[src/rtl/wm8731_ctrl_pkg.sv]
// Shared widths, FSM state encoding and WM8731 register map for the codec control port.
package wm8731_ctrl_pkg;

    localparam int ADDR_WD = 7;
    localparam int DATA_WD = 9;
    localparam int WORD_WD = ADDR_WD + DATA_WD;

    typedef enum logic [2:0] {
        ST_IDLE  = 3'd0,
        ST_LOAD  = 3'd1,
        ST_LOW   = 3'd2,
        ST_HIGH  = 3'd3,
        ST_LATCH = 3'd4,
        ST_GAP   = 3'd5
    } state_e;

    localparam logic [ADDR_WD-1:0] REG_LINVOL   = 7'h00;
    localparam logic [ADDR_WD-1:0] REG_RINVOL   = 7'h01;
    localparam logic [ADDR_WD-1:0] REG_LHPOUT   = 7'h02;
    localparam logic [ADDR_WD-1:0] REG_RHPOUT   = 7'h03;
    localparam logic [ADDR_WD-1:0] REG_ANALOG   = 7'h04;
    localparam logic [ADDR_WD-1:0] REG_DIGITAL  = 7'h05;
    localparam logic [ADDR_WD-1:0] REG_POWER    = 7'h06;
    localparam logic [ADDR_WD-1:0] REG_IFACE    = 7'h07;
    localparam logic [ADDR_WD-1:0] REG_SAMPLING = 7'h08;
    localparam logic [ADDR_WD-1:0] REG_ACTIVE   = 7'h09;
    localparam logic [ADDR_WD-1:0] REG_RESET    = 7'h0F;

    // The codec expects the address in the top bits, data in the bottom nine.
    function automatic logic [WORD_WD-1:0] make_word(input logic [ADDR_WD-1:0] addr,
                                                     input logic [DATA_WD-1:0] data);
        return {addr, data};
    endfunction

endpackage

[src/rtl/piso_shift_reg.sv]
// Parallel-in serial-out shift register, MSB out first; bit 0 refills from pdata_i[0].
module piso_shift_reg #(
    parameter int WD = 16
) (
    input  logic          clk_i,
    input  logic          rst_ni,
    input  logic          en_i,
    input  logic          shift_en_i,
    input  logic [WD-1:0] pdata_i,
    output logic          sdata_o
);

    logic [WD-1:0] sr_q;

    // Load when en_i without shift_en_i, shift left when both are set, otherwise hold.
    always_ff @(posedge clk_i or negedge rst_ni) begin
        if (!rst_ni) begin
            sr_q <= '0;
        end else if (en_i) begin
            if (shift_en_i) begin
                sr_q <= {sr_q[WD-2:0], pdata_i[0]};
            end else begin
                sr_q <= pdata_i;
            end
        end else begin
            sr_q <= sr_q;
        end
    end

    assign sdata_o = sr_q[WD-1];

endmodule

[src/rtl/wm8731_spi_ctrl.sv]
// Writes one 16-bit control word to the WM8731 3-wire port: load PISO, clock out MSB first, pulse CSB.
module wm8731_spi_ctrl
    import wm8731_ctrl_pkg::*;
#(
    parameter int WD      = WORD_WD,
    parameter int CLK_DIV = 4
) (
    input  logic               clk_i,
    input  logic               rst_i,
    input  logic               req_i,
    input  logic [ADDR_WD-1:0] addr_i,
    input  logic [DATA_WD-1:0] data_i,
    output logic               busy_o,
    output logic               done_o,
    output logic               sclk_o,
    output logic               sdin_o,
    output logic               csb_o
);

    localparam int DW         = $clog2(CLK_DIV + 1);
    localparam int BW         = $clog2(WD);
    localparam int DIV_PRE_I  = (CLK_DIV > 1) ? (CLK_DIV - 2) : 0;
    localparam logic [DW-1:0] DIV_LAST = DW'(CLK_DIV - 1);
    localparam logic [DW-1:0] DIV_PRE  = DW'(DIV_PRE_I);
    localparam logic [BW-1:0] BIT_LAST = BW'(WD - 1);

    state_e        state_q;
    logic [DW-1:0] div_q;
    logic [BW-1:0] bit_q;
    logic [WD-1:0] word_q;
    logic          busy_q;
    logic          done_q;
    logic          sclk_q;
    logic          csb_q;

    logic          div_last_s;
    logic          more_bits_s;
    logic          piso_en_s;
    logic          piso_shift_s;
    logic          piso_rst_n_s;

    assign div_last_s   = (div_q == DIV_LAST);
    assign more_bits_s  = (bit_q < BIT_LAST);
    // The shift happens on the edge that drops SCLK, so SDIN settles during the low phase.
    assign piso_en_s    = (state_q == ST_LOAD) || ((state_q == ST_HIGH) && div_last_s && more_bits_s);
    assign piso_shift_s = (state_q == ST_HIGH);
    assign piso_rst_n_s = ~rst_i;

    // Transfer sequencer with registered pin and handshake outputs.
    always_ff @(posedge clk_i or posedge rst_i) begin
        if (rst_i) begin
            state_q <= ST_IDLE;
            div_q   <= '0;
            bit_q   <= '0;
            word_q  <= '0;
            busy_q  <= 1'b0;
            done_q  <= 1'b0;
            sclk_q  <= 1'b0;
            csb_q   <= 1'b1;
        end else begin
            done_q <= 1'b0;
            case (state_q)
                ST_IDLE: begin
                    sclk_q <= 1'b0;
                    if (req_i) begin
                        word_q  <= WD'(make_word(addr_i, data_i));
                        busy_q  <= 1'b1;
                        csb_q   <= 1'b0;
                        state_q <= ST_LOAD;
                    end else begin
                        csb_q <= 1'b1;
                    end
                end
                ST_LOAD: begin
                    div_q   <= '0;
                    bit_q   <= '0;
                    state_q <= ST_LOW;
                end
                ST_LOW: begin
                    if (div_last_s) begin
                        div_q   <= '0;
                        sclk_q  <= 1'b1;
                        state_q <= ST_HIGH;
                    end else begin
                        div_q <= div_q + DW'(1);
                    end
                end
                ST_HIGH: begin
                    if (div_last_s) begin
                        div_q  <= '0;
                        sclk_q <= 1'b0;
                        if (more_bits_s) begin
                            bit_q   <= bit_q + BW'(1);
                            state_q <= ST_LOW;
                        end else begin
                            state_q <= ST_LATCH;
                        end
                    end else begin
                        div_q <= div_q + DW'(1);
                    end
                end
                ST_LATCH: begin
                    // CSB rising on exit is the latch edge; done lands on the final GAP cycle.
                    if (div_last_s) begin
                        div_q   <= '0;
                        csb_q   <= 1'b1;
                        done_q  <= (CLK_DIV == 1);
                        state_q <= ST_GAP;
                    end else begin
                        div_q <= div_q + DW'(1);
                    end
                end
                ST_GAP: begin
                    if (div_last_s) begin
                        div_q   <= '0;
                        busy_q  <= 1'b0;
                        state_q <= ST_IDLE;
                    end else begin
                        div_q  <= div_q + DW'(1);
                        done_q <= (div_q == DIV_PRE);
                    end
                end
                default: begin
                    state_q <= ST_IDLE;
                    div_q   <= '0;
                    bit_q   <= '0;
                    busy_q  <= 1'b0;
                    sclk_q  <= 1'b0;
                    csb_q   <= 1'b1;
                end
            endcase
        end
    end

    piso_shift_reg #(
        .WD(WD)
    ) u_piso (
        .clk_i      (clk_i),
        .rst_ni     (piso_rst_n_s),
        .en_i       (piso_en_s),
        .shift_en_i (piso_shift_s),
        .pdata_i    (word_q),
        .sdata_o    (sdin_o)
    );

    assign busy_o = busy_q;
    assign done_o = done_q;
    assign sclk_o = sclk_q;
    assign csb_o  = csb_q;

endmodule
[config.mk]
export PLATFORM = asap7
export DESIGN_NAME = wm8731_spi_ctrl
export DESIGN_NICKNAME = d
export VERILOG_FILES = /design/src/rtl/wm8731_ctrl_pkg.sv /design/src/rtl/piso_shift_reg.sv /design/src/rtl/wm8731_spi_ctrl.sv
export SDC_FILE = /design/constraint.sdc
export NUM_CORES = 1
export LEC_CHECK = 0
export BUFFER_PORTS_ARGS = -buffer_cell BUFx4_ASAP7_75t_R
export CAP_MARGIN = 40
export CORE_MARGIN = 1
export CORE_UTILIZATION = 59
export CORNER = TC
export CTS_CLUSTER_DIAMETER = 8
export DETAILED_ROUTE_END_ITERATION = 12
export PLACE_DENSITY = 0.78
export SLEW_MARGIN = 10
export SYNTH_ARGS = -nofsm -noshare
export SYNTH_HDL_FRONTEND = slang
export SYNTH_SLANG_ARGS = --single-unit
export TNS_END_PERCENT = 10
[constraint.sdc]
# times in ps, capacitances in fF
create_clock -name clk_i -period 260 [get_ports clk_i]
set_input_delay 39 -clock clk_i [delete_from_list [all_inputs] [get_ports clk_i]]
set_output_delay 39 -clock clk_i [all_outputs]
set_load 2 [all_outputs]
==> results of run 1 <==
[kinds of logic (layout without fill, tap and decap cells)]
kind of cell,after synthesis,in the layout,synth area share
DFF,46,46,0.5182
buffers and inverters,62,103,0.1018
AOI/OAI and AO/OA,90,90,0.2842
and+or+nand+nor,28,28,0.08492
xor gates and xnor gates,2,2,0.009532
other,1,46,0.001300
[power by group through the flow]
stage	Sequential, mW	Combinational [mW]	Clock [mW]
finish	0.295	0.321	0.0941
global route	0.298	0.335	0.101
CTS	0.295	0.318	0.0953
detailed placement	0.303	0.316	0
global placement	0.300	0.314	0
floorplan	0.300	0.266	0
[what timing repair did]
item / 4_1_cts / 5_1_grt
hold buffers: 1 / 6
resized for setup: 0 / 0
endpoints found under the setup margin: 0 / 0
endpoints found under the hold margin: 11 / 6
[worst paths after layout]
path / slack [ps] / end
min in group asynchronous: 9 / word_q[4]
hold reg to reg: 64 / csb_o
max in group asynchronous: 174 / bit_q[3]
hold / removal: 4 / word_q[6]
setup reg to reg: 10 / u_piso.sr_q[9]
setup / recovery: 10 / u_piso.sr_q[9]
[sequential cells by signal, summed over array words and instances, names as in the netlist]
signal       cells
word_q          16
csb_o            1
state_q          3
u_piso.sr_q     16
sclk_o           1
div_q            3
bit_q            4
busy_o           1
done_o           1
[metrics by stage]
| stage | setup slack [ps] | utilization | std cells | power, mW |
|---|---|---|---|---|
| 4_1_cts | 8.491 | 0.7418 | 363 | 0.7084 |
| 3_5_place_dp | 18.22 | 0.7296 | 354 | 0.6188 |
| 2_1_floorplan | 13.78 | - | 274 | 0.5665 |
| 5_1_grt | 2.478 | 0.7498 | 369 | 0.7346 |
| 3_3_place_gp | 19.89 | 0.7296 | 354 | 0.6147 |
| 6_report | 9.736 | 0.7498 | 369 | 0.7101 |
[cells in the final DEF (no fill, tap or decap), types with 2 or more instances in the layout]
cell type,count
AO21x2,9
AND2x2,4
AOI21x1,3
DFFASRHQNx1,46
BUFx3,17
AO32x1,18
AO22x1,2
OA211x2,2
INVx1,45
AO21x1,30
OA21x2,19
AND3x1,6
AO221x1,3
NAND2x1,7
OR3x1,3
TIEHIx1,46
BUFx6f,2
BUFx4,23
XOR2x2,2
BUFx2,13
OR4x1,2
[per-layer routing]
metal / global-route usage / up-vias / share of wire
M1: - / 909 / -
M2: 0.1965 / 1304 / 0.35
M3: 0.1768 / 148 / 0.51
M4: 0.02205 / 24 / 0.098
M5: 0.02735 / 0 / 0.035
M6: 0 / 0 / 0
M7: 0 / - / 0
[layout make-up]
type | count | share of cell area
clock buffer | 6 | 0.01066
clock inverter | 2 | 0.003909
inverter | 46 | 0.04940
multi-input combinational | 120 | 0.3106
sequential | 46 | 0.4250
tap | 54 | 0.03838
tie | 46 | 0.04904
timing repair buffer | 49 | 0.1130
==> impl_metrics.ini, run 1 <==
[layout]
insertedDiodeCount = 0
finish.instance_area_um2 = 41.03
syn_to_final_growth_pct = 21.92
drive_above_1_share = 0.3143
num-fill-cells = 280
area_used_by_multi_input_combinational_logic_um2 = 12.74
finish.net_count = 333
seqCellArea_um2 = 17.44

[detailed_routing]
final_antenna_net_count = 0
drtPass1Iterations = 5
wl_m2_um = 212
wl_m3_um = 311
route.m4.wl_um = 59
dr_total_vias = 2385
drc = 0
wl_per_cell_um = 1.640
detail_route.vias_per_cell = 6.463
initialDrtViolationCount = 42
wl_um = 605

[yosys]
synth-seq-area-share = 0.5182
ys_seq_elements = 46
netlist_area_um2 = 33.65
synth_area_per_cell_um2 = 0.1469
netlist-cell-type-count = 30
ys_top_cells_by_area = DFFASRHQNx1 (52%), AO21x1 (7.8%), AO32x1 (6.2%), INVx1 (6.0%), OA21x2 (5.8%)
synth.largest_area_cell = DFFASRHQNx1
synth_top_area_frac = 0.5182
synth.cells.most_frequent = DFFASRHQNx1 (46), INVx1 (46), AO21x1 (30)
synth-main-ff-cell = DFFASRHQNx1
synthesis.instances = 229
yosys_warnings = 1
async_reset_ff_frac = 1.000

[floorplan]
core_um2 = 54.72
floorplan.die.height_um = 9.552
chipWidth_um = 9.552
floorplan.io_pins = 24
placementRows = 27
fp.dieArea_um2 = 91.24
initial_utilization = 0.6150

[timing]
unrepaired_setup_endpoints_after_global_routing = no
max-slew-margin-rel = 0.7654
report.final.slew_viol_count = 0
post_layout_min_period_ps = 250.3
timing.final.hold_violations = 0
timing.fmax_ghz = 3.996
final.period_utilization = 0.9626
post_route_clock_skew_ps = 6.886
fin_tns_setup_ps = 0
timing.final.setup_violations = 0
max_slew.worst_pin.slew_ps = 75.07
hold-worst-slack_ps = 3.953

[critical_path]
critical_path_arrival_ps = 290
critPathMaxStageDelay_ps = 69
critical_path.max_fanout = 16
critical_path.cell_chain = BUFx3, AND3x1, AOI21x1, BUFx3, AO21x2
worst-setup-path-type = flop to flop
path_common_cell = BUFx3
timing.critical_path.buf_inv = 2
worst_setup_path_end_kind = flop
worst_path_max_delay_cell = DFFASRHQNx1
worst-path-stages = 5
launch_point_of_the_worst_reg_to_reg_path = state_q[1]
critPathTopFamily = buffers and inverters
cp-start-kind = flop
rr_worst_depth = 5
critical_path.startpoint = state_q[1]
cp.required_ps = 299

[pwr]
p_comb_frac = 0.452
power_leakage_nw = 28.37
seqPwrFrac = 0.416
ir_worst_vdd_mv = 4.470
power-per-cell-area_nw_per_um2 = 17310
netSwitchingFraction = 0.3573
p_clk_frac = 0.132
power.switching_mw = 0.2538
internal_power_mw = 0.4563

[clocking]
cts.repair_timing.setup_buffer_count = 0
cts_tree = done
cts_made_buffers = 5
clock_latency_ps = 57
htree_levels = 2
cts.reportedPaths.clkPinSlew_ps = 45
cts_root_buffer = BUFx2
clock_sinks = 46
cts_buffer_depth = 2

[min_path]
hp-class = input port to flop
hold-path-cell-count = 2
worstHoldStart = data_i[6]

[grt]
grt_remaining_overflow = 0
grt_usage = 0.08650
grt_start_max_net_pins = 35
grt_pass1_wl_um = 997
via_count_of_the_first_global_routing_pass = 2185

[placed_design]
placedInstanceArea_um2 = 39.92
detailed_placement_hpwl_um = 440
buffer_ports.inserted = 23
place.gp.congestion = 0.5361

[job]
cap_viol_max_count = 0

[outcome]
outcome = finished clean
Power figures use the tool's default switching activity.
==> inputs of run 2 (changes only) <==
--- a/config.mk
+++ b/config.mk
@@ -5,14 +5,15 @@
 export SDC_FILE = /design/constraint.sdc
 export NUM_CORES = 1
 export LEC_CHECK = 0
+export ABC_AREA = 1
 export BUFFER_PORTS_ARGS = -buffer_cell BUFx4_ASAP7_75t_R
 export CAP_MARGIN = 40
 export CORE_MARGIN = 1
-export CORE_UTILIZATION = 59
+export CORE_UTILIZATION = 61
 export CORNER = TC
 export CTS_CLUSTER_DIAMETER = 8
 export DETAILED_ROUTE_END_ITERATION = 12
-export PLACE_DENSITY = 0.78
+export PLACE_DENSITY = 0.79
 export SLEW_MARGIN = 10
 export SYNTH_ARGS = -nofsm -noshare
 export SYNTH_HDL_FRONTEND = slang
==> run 2 against run 1 <==
Count of clock-buffer cells in the layout rose by 1. Die area rose by 21%. Clock power rose by 23%. Register-to-register slack got worse by 3 ps. Design area rose by 27%. Synthesized cell count rose by 37%. Non-clock buffer count fell by 1. Core utilization fell by 1.3 points. Synthesized area rose by 31%. Total power rose by 95%. Maximum frequency fell by 1.1%. Critical path depth rose by 1. Critical path type unchanged. Largest cell class is now multi-input gates.
==> impl_metrics.ini, run 2 <==
[layout]
insertedDiodeCount = 0
area_used_by_multi_input_combinational_logic_um2 = 22.10
syn_to_final_growth_pct = 18.25
layout_common_cells = INVx1 (48), DFFASRHQNx1 (46), TIEHIx1 (46)
biggestRegsByFlops = u_piso.sr_q (16), word_q (16), bit_q (4)
mostFrequentLayoutCell = INVx1
seqCellArea_um2 = 17.44
drive_above_1_share = 0.2449
finish.net_count = 415
num-fill-cells = 374

[timing]
report.final.slew_viol_count = 0
final.period_utilization = 0.9734
max-slew-margin-rel = 0.6725
timing.final.hold_violations = 0
fin_tns_setup_ps = 0
post_route_clock_skew_ps = 6.257
timing.fmax_ghz = 3.951
post_layout_min_period_ps = 253.1
max_slew.worst_pin.slew_ps = 104.8
post-route-worst-setup-slack_ps = 6.916
timing.final.setup_violations = 0

[yosys]
synth-seq-area-share = 0.3969
synth_top_area_frac = 0.3969
synth.cells.most_frequent = INVx1 (49), DFFASRHQNx1 (46), NAND2x1 (27)
synth-compound-area-share = 0.1839
synth.largest_area_cell = DFFASRHQNx1
synth_area_per_cell_um2 = 0.1404
synth_fa_ha_area_frac = 0
combinational_family_with_the_most_area_after_synthesis = simple AND/OR/NAND/NOR gates
netlist-cell-type-count = 32
ys_seq_elements = 46
netlist_area_um2 = 43.93
post_synth_and_or_nand_nor_area_fraction = 0.3116
async_reset_ff_frac = 1.000
yosys_warnings = 1
ys_top_cells_by_area = DFFASRHQNx1 (40%), NOR2x2 (7.6%), OAI21x1 (6.9%), AOI21x1 (5.8%), NAND3x1 (5.5%)
synthesis.instances = 313
yosys.cell_count.top_type = INVx1
synth-main-ff-cell = DFFASRHQNx1
yosys.area_share.xor_xnor = 0.007302

[detailed_routing]
wl_m2_um = 281
drc = 0
wl_per_cell_um = 1.548
wl_m3_um = 357
wl_um = 709
route.m4.wl_um = 55
final_antenna_net_count = 0
initialDrtViolationCount = 40
drtPass1Iterations = 2
dr_total_vias = 2838
topRoutingLayerUsed = M5
detail_route.vias_per_cell = 6.197

[pwr]
p_comb_frac = 0.642
power-per-cell-area_nw_per_um2 = 26720
power_leakage_nw = 35.31
seqPwrFrac = 0.275
p_clk_frac = 0.084
ir_worst_vdd_mv = 7.084
internal_power_mw = 0.7329
netSwitchingFraction = 0.4720
power.switching_mw = 0.6552

[floorplan]
fp.dieArea_um2 = 110.0
initial_utilization = 0.6230
floorplan.io_pins = 24
placementRows = 31
chipWidth_um = 10.49
floorplan.die.height_um = 10.49
core_um2 = 70.51

[critical_path]
cp.required_ps = 296
critical_path_arrival_ps = 289
worst_setup_path_end_kind = flop
cp-start-kind = flop
worst-setup-path-type = flop to flop
critical_path.max_fanout = 8

[clocking]
cts_tree = done
clock_latency_ps = 55
cts_buffer_depth = 2
clock_sinks = 46
htree_levels = 2
cts_made_buffers = 5
cts_root_buffer = BUFx2
cts.reportedPaths.clkPinSlew_ps = 40

[placed_design]
dp_worst_setup_slack_ps = -1.756
place.gp.congestion = 0.5459
buffer_ports.inserted = 23
detailed_placement_hpwl_um = 515.5

[grt]
via_count_of_the_first_global_routing_pass = 2703
grt_start_max_net_pins = 25
grt_usage = 0.08396
grt_pass1_wl_mm = 1.214
grt_remaining_overflow = 0

[outcome]
outcome = finished clean

[job]
cap_viol_max_count = 0

[min_path]
hp-class = input port to async pin
## run 2: cell types whose count changed after synthesis, moves of 15 or more
cell and change:
NOR2x1 +24, AO32x1 -18, OA21x2 -17, AOI21x1 +19, NOR2x2 +22, OAI21x1 +25, NAND2x1 +20, NAND3x1 +15
## run 2: area by class of cell
type	instances	area share
well taps	62	0.03480
tie cells	46	0.03873
flip-flops and latches	46	0.3357
clock buffers	7	0.01488
repair buffers	48	0.09964
inverters	54	0.05080
multi-input cells	195	0.4255
## run 2: power groups by stage
stage / Sequential [mW] / Combinational (mW) / Clock [mW]
after global placement: 0.390 / 0.860 / 0
after floorplan: 0.388 / 0.768 / 0
final: 0.382 / 0.891 / 0.116
after detailed placement: 0.393 / 0.866 / 0
after CTS: 0.385 / 0.870 / 0.118
after global routing: 0.386 / 0.935 / 0.123
## run 2: what timing repair did
| item | 4_1_cts | 5_1_grt |
|---|---|---|
| pin swaps | 2 | 2 |
| endpoints found under the setup margin | 11 | 22 |
| endpoints found under the hold margin | 0 | 0 |
| gates cloned | 0 | 0 |
| hold buffers | 0 | 0 |
| setup buffers | 0 | 7 |
| resized for setup | 1 | 1 |
## run 2: metrics by stage
step	instances	util	power [mW]	area, µm²	hold WS, ps
after floorplan	358	-	1.156	45.97	55.28
after global placement	444	0.7153	1.250	50.43	57.13
after detailed placement	444	0.7153	1.259	50.43	57.60
after CTS	451	0.7264	1.372	51.22	4.811
after global routing	458	0.7368	1.445	51.95	5.120
final	458	0.7368	1.388	51.95	4.950
## run 2: worst paths after layout
| kind | endpoint | slack [ps] | start | depth (start not counted) |
|---|---|---|---|---|
| setup reg to reg | state_q[0] | 7 | state_q[2] | 6 |
| min in group clk_i | csb_o | 12 | req_i | 2 |
| max in group asynchronous | u_piso.sr_q[15] | 176 | rst_i | 3 |
| hold / removal | div_q[1] | 5 | rst_i | 2 |
| setup / recovery | state_q[0] | 7 | state_q[2] | 6 |
| hold reg to reg | csb_o | 55 | csb_o | 1 |
## run 2: kinds of logic after synthesis
| logic type | Yosys count |
|---|---|
| other | 1 |
| buffers and inverters | 71 |
| DFF | 46 |
| and+or+nand+nor | 120 |
| AOI/OAI and AO/OA | 73 |
| xor gates and xnor gates | 2 |
## run 2: per-layer routing
layer / GRT usage / vias to the layer above
M2: 0.1990 / 1590
M3: 0.1724 / 127
M1: - / 1102
M7: 0 / -
M6: 0 / 0
M5: 0.01721 / 0
M4: 0.02057 / 19
## run 2: critical path, cell delays in order (launching register included)
cell	delay (ps)
DFFASRHQNx1	92
BUFx6f	35
XOR2x2	32
NAND2x1	17
OAI21x1	18
BUFx3	26
OAI21x1	13
==> inputs of run 3 (changes only) <==
--- a/config.mk
+++ b/config.mk
@@ -6,14 +6,14 @@
 export NUM_CORES = 1
 export LEC_CHECK = 0
 export ABC_AREA = 1
-export BUFFER_PORTS_ARGS = -buffer_cell BUFx4_ASAP7_75t_R
 export CAP_MARGIN = 40
 export CORE_MARGIN = 1
-export CORE_UTILIZATION = 61
+export CORE_UTILIZATION = 62
 export CORNER = TC
 export CTS_CLUSTER_DIAMETER = 8
 export DETAILED_ROUTE_END_ITERATION = 12
-export PLACE_DENSITY = 0.79
+export DONT_BUFFER_PORTS = 1
+export PLACE_DENSITY_LB_ADDON = 0.1
 export SLEW_MARGIN = 10
 export SYNTH_ARGS = -nofsm -noshare
 export SYNTH_HDL_FRONTEND = slang
==> run 3 against run 2 <==
Non-clock buffer count grew 2. Design area shrank 0.62%. Worst setup slack lost 4.0 ps. Final cell count grew 0.22%. First-iteration DRC count grew 38%. Hold slack lost 2.8 ps. Largest power group unchanged.
==> impl_metrics.ini, run 3 (synthesized netlist as in run 2, its figures left out) <==
[floorplan]
placementRows = 30
core_um2 = 67.80
floorplan.io_pins = 24
floorplan.die.height_um = 10.42
chipWidth_um = 10.42
initial_utilization = 0.6480
fp.dieArea_um2 = 108.5

[clocking]
cts_buffer_depth = 2
cts_tree = done
cts_made_buffers = 5
htree_levels = 2
clock_latency_ps = 57
clock_sinks = 46
cts.reportedPaths.clkPinSlew_ps = 45
cts_root_buffer = BUFx2

[critical_path]
regToRegSetupSlack_ps = 3
cp.required_ps = 298
worst_setup_path_end_kind = flop
cp-start-kind = flop
worst-setup-path-type = flop to flop
critical_path.max_fanout = 7
launch_point_of_the_worst_reg_to_reg_path = state_q[0]
crit-reg2reg-capture = bit_q[2]
rr_worst_depth = 6
critical_path_arrival_ps = 295

[layout]
postLayoutCoreUtil = 0.7615
mostFrequentLayoutCell = INVx1
fin_cells = 459
num-fill-cells = 334
biggestRegsByFlops = u_piso.sr_q (16), word_q (16), bit_q (4)
layout_common_cells = INVx1 (48), DFFASRHQNx1 (46), TIEHIx1 (46)
finish.instance_area_um2 = 51.63
finish.net_count = 417
syn_to_final_growth_pct = 17.52
insertedDiodeCount = 0
drive_above_1_share = 0.2506

[placed_design]
detailed_placement_hpwl_um = 528.6
placedInstanceArea_um2 = 48.49
dp_worst_setup_slack_ps = 5.522
place.gp.congestion = 0.5622
buffer_ports.inserted = 0
placed_cells = 423

[detailed_routing]
route.m4.wl_um = 63
wl_um = 743
wl_m3_um = 380
dr_total_vias = 2880
drc = 0
drtPass1Iterations = 4
detail_route.vias_per_cell = 6.275
wl_m2_um = 282
initialDrtViolationCount = 55
wl_per_cell_um = 1.619
final_antenna_net_count = 0

[timing]
post_route_clock_skew_ps = 6.197
timing.final.hold_violations = 0
post_layout_min_period_ps = 257.1
timing.fmax_ghz = 3.889
final.period_utilization = 0.9889
report.final.slew_viol_count = 0
fin_tns_setup_ps = 0
max_slew.worst_pin.slew_ps = 87.41
unrepaired_setup_endpoints_after_global_routing = yes
post-route-worst-setup-slack_ps = 2.890
max-slew-margin-rel = 0.7268
timing.final.setup_violations = 0
hold-worst-slack_ps = 2.196

[grt]
m2_track_utilization_from_global_routing = 0.2091
grt_usage = 0.08920
gr-usage-m4 = 0.02365
grt_remaining_overflow = 0
grt_pass1_wl_mm = 1.275
use_m3 = 0.1841
via_count_of_the_first_global_routing_pass = 2693
grt_busiest_layer = M2
grt_start_max_net_pins = 29

[pwr]
power_leakage_nw = 34.82
ir_worst_vdd_mv = 7.612
design_power_total_mw = 1.390
power-per-cell-area_nw_per_um2 = 26920

[min_path]
hold-path-cell-count = 3
hp-class = input port to flop
worstHoldEndpoint = busy_o
worstHoldStart = req_i

[job]
cap_viol_max_count = 0

[outcome]
outcome = finished clean
[run 3: changes by cell type in the layout (fill, tap and decap cells not counted), sizes merged]
| cell | change |
|---|---|
| INV | +2 |
| BUF | +1 |
[run 3: repair_timing]
| action | CTS | global route |
|---|---|---|
| hold buffers | 21 | 0 |
| endpoints found under the setup margin | 7 | 20 |
| setup buffers | 1 | 6 |
| hold endpoints to repair | 38 | 0 |
| pin swaps | 0 | 3 |
| resized for setup | 0 | 2 |
[run 3: area by class of cell]
cell class	instances	area [µm²]	area share
inverter	54	2.639	0.05112
multi-input combinational	195	22.15	0.4290
clock inverter	2	0.1895	0.003671
timing repair buffer	50	4.884	0.09461
tap	60	1.750	0.03389
sequential	46	17.44	0.3378
tie	46	2.012	0.03897
clock buffer	6	0.5686	0.01101
[run 3: how the worst max path moves through the flow]
stage               slack [ps]        from              end
floorplan                 -0.4    bit_q[0]  u_piso.sr_q[10]
global placement             8  state_q[2]        word_q[1]
detailed placement           6  state_q[2]        word_q[1]
CTS                        0.1    div_q[0]  u_piso.sr_q[12]
global route                -6  state_q[0]         bit_q[3]
finish                       3  state_q[0]         bit_q[2]
[run 3: per-layer routing]
layer,vias to the layer above,part of all wire
M3,138,0.51
M5,0,0.022
M6,0,0
M7,-,0
M1,1108,-
M4,15,0.085
M2,1619,0.38
[run 3: power by group]
part           switching (mW)  internal, mW  total [mW]  leakage (nW)
clock                  0.0717        0.0403       0.112         0.878
combinational           0.557         0.341       0.898          26.0
sequential             0.0405         0.339       0.379          7.97
total                   0.669         0.720        1.39          34.8
[run 3: critical path, cell delays in order (launching register included)]
cell and delay (ps):
DFFASRHQNx1 72, INVx1 42, NAND2x2 42, NOR2x2 32
INVx3 18, NAND2x1 15, OAI21x1 15
